[src/rtl/lcd_pattern_driver.sv]
// DE-mode LCD timing generator with solid/bars/checker/external pixel sources.
// Define LCD_SYNC_OUT_EN to add active-low o_hsync/o_vsync outputs.
module lcd_pattern_driver #(
    parameter int unsigned H_ACTIVE   = 800,
    parameter int unsigned H_BACK     = 46,
    parameter int unsigned H_FRONT    = 210,
    parameter int unsigned V_ACTIVE   = 480,
    parameter int unsigned V_BACK     = 23,
    parameter int unsigned V_FRONT    = 22,
    parameter int unsigned CHECK_LOG2 = 5,
    parameter int unsigned XW         = 11,
    parameter int unsigned YW         = 10
) (
    input  logic          i_clk,
    input  logic          i_rst_n,
    input  logic [1:0]    i_mode,
    input  logic [23:0]   i_color,
    input  logic [23:0]   i_pixel,
    output logic          o_lcd_clk,
    output logic          o_req,
    output logic [XW-1:0] o_x,
    output logic [YW-1:0] o_y,
    output logic          o_frame_start,
    output logic          o_data_enable,
    output logic [7:0]    o_red,
    output logic [7:0]    o_green,
    output logic [7:0]    o_blue
`ifdef LCD_SYNC_OUT_EN
    ,
    output logic          o_hsync,
    output logic          o_vsync
`endif
);

    localparam int unsigned H_TOTAL = H_BACK + H_ACTIVE + H_FRONT;
    localparam int unsigned V_TOTAL = V_BACK + V_ACTIVE + V_FRONT;
    localparam int unsigned HW      = $clog2(H_TOTAL + 1);
    localparam int unsigned VW      = $clog2(V_TOTAL + 1);
    localparam int unsigned BAR_W   = (H_ACTIVE >= 8) ? H_ACTIVE / 8 : 1;

    logic [HW-1:0] h;
    logic [VW-1:0] v;
    logic          active;
    logic [XW-1:0] bar_cnt;
    logic [2:0]    bar_idx;
    logic [1:0]    lat_mode;
    logic [23:0]   lat_color;
    logic [23:0]   bar_rgb;
    logic [23:0]   pix;

    assign o_lcd_clk = ~i_clk;
    assign active    = (h >= HW'(H_BACK)) && (h < HW'(H_BACK + H_ACTIVE)) &&
                       (v >= VW'(V_BACK)) && (v < VW'(V_BACK + V_ACTIVE));

    always_ff @(posedge i_clk or negedge i_rst_n) begin
        if (!i_rst_n) begin
            h <= '0;
            v <= '0;
        end else if (h == HW'(H_TOTAL - 1)) begin
            h <= '0;
            v <= (v == VW'(V_TOTAL - 1)) ? '0 : v + 1'b1;
        end else begin
            h <= h + 1'b1;
        end
    end

    // Bar index follows o_x via a divide-free counter restarted at each line's first pixel.
    always_ff @(posedge i_clk or negedge i_rst_n) begin
        if (!i_rst_n) begin
            o_req         <= 1'b0;
            o_x           <= '0;
            o_y           <= '0;
            o_frame_start <= 1'b0;
            bar_cnt       <= '0;
            bar_idx       <= '0;
        end else begin
            o_req         <= active;
            o_frame_start <= (h == '0) && (v == '0);
            if (active) begin
                o_x <= XW'(h - HW'(H_BACK));
                o_y <= YW'(v - VW'(V_BACK));
            end else begin
                o_x <= '0;
                o_y <= '0;
            end
            if (!active || h == HW'(H_BACK)) begin
                bar_cnt <= '0;
                bar_idx <= '0;
            end else if (bar_cnt == XW'(BAR_W - 1)) begin
                bar_cnt <= '0;
                bar_idx <= (bar_idx == 3'd7) ? 3'd7 : bar_idx + 3'd1;
            end else begin
                bar_cnt <= bar_cnt + 1'b1;
            end
        end
    end

    always_ff @(posedge i_clk or negedge i_rst_n) begin
        if (!i_rst_n) begin
            lat_mode  <= '0;
            lat_color <= '0;
        end else if (o_frame_start) begin
            lat_mode  <= i_mode;
            lat_color <= i_color;
        end
    end

    always_comb begin
        bar_rgb = '0;
        unique case (bar_idx)
            3'd0: bar_rgb = 24'hFFFFFF;
            3'd1: bar_rgb = 24'hFFFF00;
            3'd2: bar_rgb = 24'h00FFFF;
            3'd3: bar_rgb = 24'h00FF00;
            3'd4: bar_rgb = 24'hFF00FF;
            3'd5: bar_rgb = 24'hFF0000;
            3'd6: bar_rgb = 24'h0000FF;
            default: bar_rgb = 24'h000000;
        endcase
    end

    always_comb begin
        pix = '0;
        unique case (lat_mode)
            2'd0: pix = lat_color;
            2'd1: pix = bar_rgb;
            2'd2: pix = (o_x[CHECK_LOG2] ^ o_y[CHECK_LOG2]) ? 24'h000000 : lat_color;
            default: pix = i_pixel;
        endcase
    end

    always_ff @(posedge i_clk or negedge i_rst_n) begin
        if (!i_rst_n) begin
            o_data_enable <= 1'b0;
            {o_red, o_green, o_blue} <= '0;
        end else begin
            o_data_enable <= o_req;
            {o_red, o_green, o_blue} <= o_req ? pix : 24'h000000;
        end
    end

`ifdef LCD_SYNC_OUT_EN
    localparam int unsigned HS_W = (H_BACK / 2 >= 1) ? H_BACK / 2 : 1;
    localparam int unsigned VS_W = (V_BACK / 2 >= 1) ? V_BACK / 2 : 1;

    logic hs1, vs1;

    // Two register stages keep sync aligned with DE/RGB.
    always_ff @(posedge i_clk or negedge i_rst_n) begin
        if (!i_rst_n) begin
            hs1     <= 1'b0;
            vs1     <= 1'b0;
            o_hsync <= 1'b0;
            o_vsync <= 1'b0;
        end else begin
            hs1     <= !(h < HW'(HS_W));
            vs1     <= !(v < VW'(VS_W));
            o_hsync <= hs1;
            o_vsync <= vs1;
        end
    end
`endif

endmodule

[config.mk]
export PLATFORM = asap7
export DESIGN_NAME = lcd_pattern_driver
export DESIGN_NICKNAME = d
export VERILOG_FILES = /design/src/rtl/lcd_pattern_driver.sv
export SDC_FILE = /design/constraint.sdc
export NUM_CORES = 1
export LEC_CHECK = 0
export ABC_AREA = 1
export BUFFER_PORTS_ARGS = -buffer_cell BUFx2_ASAP7_75t_R
export CAP_MARGIN = 20
export CORE_ASPECT_RATIO = 0.75
export CORE_MARGIN = 1
export CORE_UTILIZATION = 25
export CORNER = WC
export CTS_CLUSTER_SIZE = 16
export DETAILED_ROUTE_END_ITERATION = 10
export GPL_ROUTABILITY_DRIVEN = 0
export PLACE_DENSITY_LB_ADDON = 0.2
export REMOVE_ABC_BUFFERS = 1
export SYNTH_ARGS = -nofsm -noshare
export SYNTH_HDL_FRONTEND = slang
export SYNTH_SLANG_ARGS = --single-unit
[constraint.sdc]
# times in ps, capacitances in fF
create_clock -name i_clk -period 440 [get_ports i_clk]
set_input_delay 22 -clock i_clk [delete_from_list [all_inputs] [get_ports i_clk]]
set_output_delay 22 -clock i_clk [all_outputs]
set_load 2 [all_outputs]
[asap7_excerpts/config.mk]
# From asap7/config.mk (excerpt)
# A value set with ?= is a default, which the design's own settings replace.
export DONT_USE_CELLS          = *x1p*_ASAP7* *xp*_ASAP7*
export DONT_USE_CELLS          += SDF* ICG*
export PLACE_DENSITY ?= 0.60
export MIN_ROUTING_LAYER       ?= M2
export MIN_CLK_ROUTING_LAYER   ?= M4
export MAX_ROUTING_LAYER       ?= M7
[asap7_excerpts/tech.lef]
# From asap7/lef/asap7_tech_1x_201209.lef (excerpt)
LAYER M1
  TYPE ROUTING ;
  DIRECTION VERTICAL ;
  PITCH 0.036 ;
  WIDTH 0.018 ;
END M1
LAYER M2
  TYPE ROUTING ;
  DIRECTION HORIZONTAL ;
  WIDTH 0.018 ;
  PITCH 0.045 0.036 ;
END M2
LAYER M3
  TYPE ROUTING ;
  DIRECTION VERTICAL ;
  PITCH 0.036 ;
  WIDTH 0.018 ;
END M3
LAYER M4
  TYPE ROUTING ;
  DIRECTION HORIZONTAL ;
  PITCH 0.048 ;
  WIDTH 0.024 ;
END M4
LAYER M5
  TYPE ROUTING ;
  DIRECTION VERTICAL ;
  PITCH 0.048 ;
  WIDTH 0.024 ;
END M5
LAYER M6
  TYPE ROUTING ;
  DIRECTION HORIZONTAL ;
  PITCH 0.064 ;
  WIDTH 0.032 ;
END M6
LAYER M7
  TYPE ROUTING ;
  DIRECTION VERTICAL ;
  PITCH 0.064 ;
  WIDTH 0.032 ;
  TYPE ROUTING ;
  DIRECTION VERTICAL ;
END M7
# From asap7/lef/asap7sc7p5t_28_R_1x_220121a.lef (excerpt)
SITE asap7sc7p5t
  CLASS CORE ;
  SIZE 0.054 BY 0.270 ;
END asap7sc7p5t
[asap7_excerpts/setRC.tcl]
# From asap7/setRC.tcl (excerpt)
# Resistance in kohm and capacitance in fF, per um of wire. Final timing uses extracted values instead.
set_layer_rc -layer M2 -resistance 4.62311E-02 -capacitance 1.84542E-01
set_layer_rc -layer M3 -resistance 3.63251E-02 -capacitance 1.53955E-01
set_layer_rc -layer M4 -resistance 2.03083E-02 -capacitance 1.89434E-01
set_layer_rc -layer M5 -resistance 1.93005E-02 -capacitance 1.71593E-01
set_layer_rc -layer M6 -resistance 1.18619E-02 -capacitance 1.76146E-01
set_layer_rc -layer M7 -resistance 1.25311E-02 -capacitance 1.47030E-01
set_wire_rc -signal -resistance 3.23151E-02 -capacitance 1.73323E-01
set_wire_rc -clock -resistance 5.13971E-02 -capacitance 1.44549E-01
[asap7_excerpts/cells.lib]
/* Excerpt of the cell library that the flow read, with its values unchanged. Cells: for some kinds
   of gate, the type with the most instances after synthesis of the first run. Units and nominal
   conditions, the same in each file, are given once. Everything else is left out. */
/* asap7/lib/NLDM/asap7sc7p5t_AO_RVT_SS_nldm_211120.lib.gz */
library (asap7sc7p5t_AO_RVT_SS_nldm_211120) {
  delay_model : table_lookup;
  capacitive_load_unit (1,ff);
  leakage_power_unit : "1pW";
  time_unit : "1ps";
  voltage_unit : "1V";
  nom_temperature : 100;
  nom_voltage : 0.63;
  operating_conditions (PVT_0P63V_100C) {
    process : 1;
    temperature : 100;
    voltage : 0.63;
  }
  cell (AO21x1_ASAP7_75t_R) {
    area : 0.08748;
    leakage_power () {
      value : 1595.57;
    }
    pin (Y) {
      direction : output;
      function : "(A1 * A2) + (B)";
    }
    pin (A1) {
      direction : input;
      capacitance : 0.514506;
    }
    pin (A2) {
      direction : input;
      capacitance : 0.528252;
    }
    pin (B) {
      direction : input;
      capacitance : 0.529141;
    }
  }
}
/* asap7/lib/NLDM/asap7sc7p5t_INVBUF_RVT_SS_nldm_220122.lib.gz */
library (asap7sc7p5t_INVBUF_RVT_SS_nldm_211120) {
  cell (INVx1_ASAP7_75t_R) {
    area : 0.04374;
    leakage_power () {
      value : 707.158;
    }
    pin (Y) {
      direction : output;
      function : "!A";
    }
    pin (A) {
      direction : input;
      capacitance : 0.578766;
    }
  }
}
/* asap7/lib/NLDM/asap7sc7p5t_SEQ_RVT_SS_nldm_220123.lib */
library (asap7sc7p5t_SEQ_RVT_SS_nldm_220123) {
  cell (DFFASRHQNx1_ASAP7_75t_R) {
    area : 0.37908;
    leakage_power () {
      value : 4004.39;
    }
    pin (QN) {
      direction : output;
      function : "IQN";
    }
    pin (CLK) {
      direction : input;
      capacitance : 0.433982;
    }
    pin (D) {
      direction : input;
      capacitance : 0.527811;
    }
    pin (RESETN) {
      direction : input;
      capacitance : 0.704025;
    }
    pin (SETN) {
      direction : input;
      capacitance : 1.02641;
    }
    ff (IQN,IQNN) {
      clear : "!SETN";
      clocked_on : "CLK";
      next_state : "!D";
      preset : "!RESETN";
    }
  }
}
/* asap7/lib/NLDM/asap7sc7p5t_SIMPLE_RVT_SS_nldm_211120.lib.gz */
library (asap7sc7p5t_SIMPLE_RVT_SS_nldm_211120) {
  cell (NOR2x1_ASAP7_75t_R) {
    area : 0.08748;
    leakage_power () {
      value : 1352.53;
    }
    pin (Y) {
      direction : output;
      function : "(!A * !B)";
    }
    pin (A) {
      direction : input;
      capacitance : 0.940205;
    }
    pin (B) {
      direction : input;
      capacitance : 0.955654;
    }
  }
}
Use of the excerpt's cells after synthesis of the first run
cells by type
  cell              count  area of all instances (um2)
  INVx1             127    5.555
  DFFASRHQNx1       107    40.562
  NOR2x1            67     5.861
  AO21x1            45     3.937
  other types (29)  235    25.588
  total             581    81.502

==> out/metrics.csv, run 1 <==
metric,value,unit
status,"finished, final reports clean",
M2 WL,780,µm
P per Cell Area,2880,nW/µm²
critical path depth,8,
M3 Wirelength,807,µm
vias in the first global route,5692,
setup TNS,0,ps
Initial Util,25.5,%
"Req. time, crit path",513,ps
Final Hold Viols,0,
CTS Root Cell,BUFx4,
Tmin final,422,ps
area fraction in compound gates after synthesis,13.2,%
"flops & latches, synth",107,
"Max FO, Critical Path",5,
number of port buffers,98,
total track usage,5.43,%
Leakage,1.17,µW
fin util,34.3,%
period utilization,96.0,%
Fillers,1621,
final wirelength,1740,µm
ordered cell list for the critical path,"NOR2x2, NAND2x2, AO21x2, NAND2x2, NOR2x2, NOR3x2, BUFx2, AND3x1",
Synth Cell Area,81.5,µm²
"Seq/Total Area, Yosys",49.8,%
fraction of layout cells with a size suffix above 1,40.7,%
clk_skew,8.06,ps
Async SR Flop Fraction,100,%
Worst setup SP type,flip-flop,
Critical Path Slowest Stage Cell,DFFASRHQNx1,
Max-Cap Viols,0,
max layer used,M5,
Clock Latency Late Sink,102,ps
Core Area,320,µm²
CTS tree,done,
remaining antenna violation count after routing,0,
"area leader, netlist",DFFASRHQNx1,
crit end category,flip-flop,
H-tree Lvls,3,
Hold WS,6.76,ps
adder-cell share of the synthesized area,0,%
top-count cell post-synth,INVx1,
highest achievable clock rate,2370,MHz
largest net degree at the start of global routing,59,
WP data arrival,495,ps
number of remaining DRC errors,0,
Synth Area per Inst,0.140,µm²
P&R area growth vs syn,34.7,%
row count,57,
RSZ-0062 raised after global routing,false,
share of the synthesized area in the top cell type,49.8,%
Unique masters post-synth,33,
CP Class,flip-flop to flip-flop,
top post-synthesis cells by count,"INVx1, DFFASRHQNx1, NOR2x1",
CP bufs+invs,1,
dpl hpwl,1250,µm
1st-iter DRT viols,84,
Peak VDD IR,1.41,mV
DR vias,5805,
M4 WL,96,µm
drt wl/cell,1.63,µm
Slew Limit Fails,0,
YS warnings,1,
largest family of logic cells by synthesized area,simple AND/OR/NAND/NOR gates,
Ports,101,
post-synthesis simple-gate area fraction,22.1,%
xor/xnor share of the synthesized area,4.92,%
Most used DFF post-synth,DFFASRHQNx1,
"Reg clk slew, reported paths",50,ps
final std cells w/o fill,1064,
vias per cell,5.46,
Slew headroom,42.7,%
final setup vio count,0,
clock buffer depth,2,
die area,403,µm²
global-route wire length before repair,2780,µm
Min-Delay Path Class,input port to async pin,
die height,17.6,µm
Mapped Cells,581,
post-placement cell count,913,
GRT overflow,0,
ant diodes,0,
Final Power,316,µW
critical path's top delay family,simple AND/OR/NAND/NOR gates,
DRT Pass-1 Iters,4,
"slowest stage delay, CP",118,ps
Area contributors post-synth,"DFFASRHQNx1, NOR2x1, INVx1",
Worst R2R Path Depth,8,
fin nets,997,
slew at the pin closest to its max-slew limit,183,ps
total CTS buffers,9,
die width,22.8,µm
-- metal layers --
layer | vias up | GRT usage, %
M1 | 2375 | -
M2 | 3149 | 13.0
M3 | 215 | 10.5
M4 | 66 | 1.78
M5 | 0 | 1.25
M6 | 0 | 0
M7 | - | 0
-- cells by family after synthesis --
| kind of cell | after synthesis |
|---|---|
| flops | 107 |
| compound gates | 106 |
| xor+xnor | 25 |
| buf+inv | 159 |
| simple gates | 182 |
| other cells | 2 |
-- power by group --
part / total (µW) / internal [µW] / leakage (µW) / switching, µW
clock network: 126 / 39.6 / 0.0277 / 86.2
logic: 49.3 / 25.0 / 0.930 / 23.4
registers: 141 / 139 / 0.214 / 2.13
total: 316 / 203 / 1.17 / 112
-- sequential cells by signal, indices dropped and copies added, names as in the netlist --
name and cells:
o_red 8, o_blue 8, h 11, o_y 9
bar_cnt 11, o_data_enable 1, o_green 8, lat_mode 2
bar_idx 3, o_req 1, lat_color 24, v 10
o_frame_start 1, o_x 10
-- tightest hold or removal path, cell delays in order --
cell and delay (ps):
BUFx2 19, BUFx2 23, BUFx4 36, BUFx6f 63
-- through the flow --
step	worst slack, ps	area, µm²
after floorplan	-42.4	83.8
after global placement	-12.7	97.8
after detailed placement	-21.8	97.8
after CTS	7.03	109
after global routing	1.22	110
final	17.6	110
-- repair_timing --
item | in CTS | in global routing
setup buffers | 3 | 1
setup endpoints to repair | 17 | 10
resized for setup | 0 | 3
pin swaps | 1 | 0
hold buffers | 129 | 2
endpoints found under the hold margin | 76 | 2
-- cell type report --
class / count / area [µm²] / area share [%]
Timing Repair Buffer: 274 / 20.5 / 18.6
Tap cell: 114 / 3.32 / 3.03
Clock inverter: 8 / 1.15 / 1.05
Clock buffer: 10 / 0.991 / 0.903
Sequential cell: 107 / 40.6 / 36.9
Multi-Input combinational cell: 313 / 32.8 / 29.8
Inverter: 129 / 5.76 / 5.24
Tie cell: 109 / 4.77 / 4.34
-- cells in the final DEF, fill, tap and decap left out, drive strengths merged, types with 7 or more instances in the layout --
cell type / count
TIEHI: 107
DFFASRHQN: 107
BUF: 284
AND2: 14
NAND2: 47
NOR2: 75
OA21: 20
AOI21: 23
XOR2: 22
NAND3: 7
AO21: 47
INV: 135
AND3: 20
OA211: 11
-- final timing paths --
| check | start | end | slack (ps) |
|---|---|---|---|
| setup reg to reg | h[1] | o_y[1] | 18 |
| setup / recovery | h[1] | o_y[1] | 18 |
| hold reg to reg | lat_color[0] | o_blue[0] | 106 |
| min in group i_clk | i_pixel[22] | o_red[6] | 11 |
| max in group asynchronous | i_rst_n | o_blue[6] | 361 |
| hold / removal | i_rst_n | bar_cnt[6] | 7 |
Power figures use the tool's default switching activity.
==> inputs of run 2 (changes only) <==
- BUFFER_PORTS_ARGS: -buffer_cell BUFx2_ASAP7_75t_R -> not set
- DONT_BUFFER_PORTS: not set -> 1
- clock period: 440 -> 540 ps (I/O delays scaled with it)
==> out/metrics.csv, run 2 (synthesis results as in run 1) <==
metric,value,unit
Slew Limit Fails,0,
row count,57,
Worst Setup SP,h[1],
period utilization,91.6,%
biggest regs,"lat_color x24, bar_cnt x11, h x11",
DR vias,5438,
1st-iter DRT viols,96,
Core Area,320,µm²
Min-Delay Path Class,input port to async pin,
ant diodes,0,
vias in the first global route,5353,
largest net degree at the start of global routing,108,
Hold WS,-0.961,ps
"commonest non-fill, non-tap cell in the layout",BUFx2,
"slowest stage delay, CP",128,ps
RR Startpoint,h[1],
dpl hpwl,1130,µm
Net Sw Frac,31.8,%
Critical Path Slowest Stage Cell,DFFASRHQNx1,
Slew headroom,21.2,%
WP data arrival,586,ps
drt wl/cell,1.73,µm
design area,103,µm²
highest achievable clock rate,2020,MHz
DP Area,87.7,µm²
Flop pwr share,43.0,%
RSZ-0062 raised after global routing,false,
die height,17.6,µm
Ports,101,
sw power,85.1,µW
number of remaining DRC errors,0,
Peak VDD IR,1.63,mV
max reg flops,24,
most frequent cells in the layout,"BUFx2, INVx1, DFFASRHQNx1, TIEHIx1, NOR2x1",
Final Hold Viols,5,
status,"complete, but fails checks",
setup TNS,0,ps
fraction of layout cells with a size suffix above 1,34.3,%
CP Class,flip-flop to flip-flop,
Leakage,0.998,µW
die area,403,µm²
Fillers,1522,
GRT overflow,0,
global-route wire length before repair,2630,µm
"Most flops, register",lat_color,
number of port buffers,0,
remaining antenna violation count after routing,0,
"Req. time, crit path",632,ps
"Reg clk slew, reported paths",48,ps
CTS tree,done,
Tmin final,495,ps
Worst setup SP type,flip-flop,
Clock Latency Late Sink,102,ps
combinational fraction of design power,14.7,%
failing checks,negative hold slack,
Max-Cap Viols,0,
DRT Pass-1 Iters,4,
Pint,181,µW
vias per cell,5.58,
Clk pwr share,42.3,%
CTS Root Cell,BUFx4,
"Max FO, Critical Path",16,
P per Cell Area,2600,nW/µm²
final wirelength,1680,µm
P&R area growth vs syn,26.2,%
final setup vio count,0,
fin nets,908,
crit end category,flip-flop,
clock buffer depth,2,
clk_skew,8.18,ps
total CTS buffers,9,
H-tree Lvls,3,
slew at the pin closest to its max-slew limit,252,ps
total track usage,5.20,%
Initial Util,25.5,%
ordered cell list for the critical path,"NOR2x2, NAND2x2, AO21x2, NAND2x2, NOR2x2, INVx1, NAND3x2, NOR3x1",
die width,22.8,µm
run 2: cell types whose count changed in the layout (fill, tap and decap cells not counted), moves of 2 or more:
cell	before	now
INVx2	4	2
BUFx6f	6	0
BUFx3	2	0
CKINVDCx5p33	2	0
INVx1	124	126
BUFx10	0	2
BUFx8	0	4
BUFx2	266	184
run 2: layout make-up:
cell class / count / area, µm² / share of cell area, %
multi-input combinational: 313 / 32.7 / 31.8
tie: 109 / 4.77 / 4.63
inverter: 130 / 5.77 / 5.61
tap: 114 / 3.32 / 3.23
timing repair buffer: 186 / 13.8 / 13.4
clock inverter: 3 / 0.292 / 0.283
sequential: 107 / 40.6 / 39.4
clock buffer: 13 / 1.68 / 1.63
run 2: routing by layer:
layer / global-route usage [%] / vias up / wire [µm]
M1: - / 2197 / -
M2: 12.1 / 2995 / 756
M3: 10.1 / 177 / 779
M4: 1.95 / 69 / 82
M5: 1.35 / 0 / 64
M6: 0 / 0 / 0
M7: 0 / - / 0
run 2: power by group through the flow:
stage               logic [µW]  clock network (µW)  registers [µW]
finish                    39.2                 113             115
global route              41.9                 123             115
CTS                       37.5                 118             115
detailed placement        18.2                1.80             119
global placement          18.3                1.80             119
floorplan                 16.8                1.80             119
run 2: final timing paths:
path	endpoint	slack, ps	cells past startpoint
setup / recovery	o_y[4]	45	8
min in group i_clk	o_blue[0]	17	6
hold reg to reg	o_blue[0]	105	3
max in group asynchronous	o_y[3]	448	3
hold / removal	o_red[2]	-1	3
setup reg to reg	o_y[4]	45	8
run 2: metrics by stage:
| step | cells | power [µW] | util [%] | setup WS (ps) | hold slack (ps) |
|---|---|---|---|---|---|
| finish | 975 | 267 | 32.2 | 45.4 | -0.961 |
| global route | 975 | 281 | 32.2 | 12.4 | 2.37 |
| CTS | 957 | 271 | 31.7 | 45.0 | -31.3 |
| detailed placement | 780 | 139 | 27.4 | 54.7 | 4.86 |
| global placement | 780 | 139 | 27.4 | 57.9 | 4.60 |
| floorplan | 659 | 137 | - | 57.6 | -1.25 |
run 2: critical path, delay by kind of cell, from the launching register on:
kind | cells | cell delay (ps)
compound gates | 1 | 50
simple gates | 6 | 274
flops | 1 | 128
buf+inv | 1 | 28
run 2: what timing repair did:
| item | in CTS | in global routing |
|---|---|---|
| hold endpoints to repair | 157 | 14 |
| setup buffers | 0 | 0 |
| hold buffers | 161 | 18 |
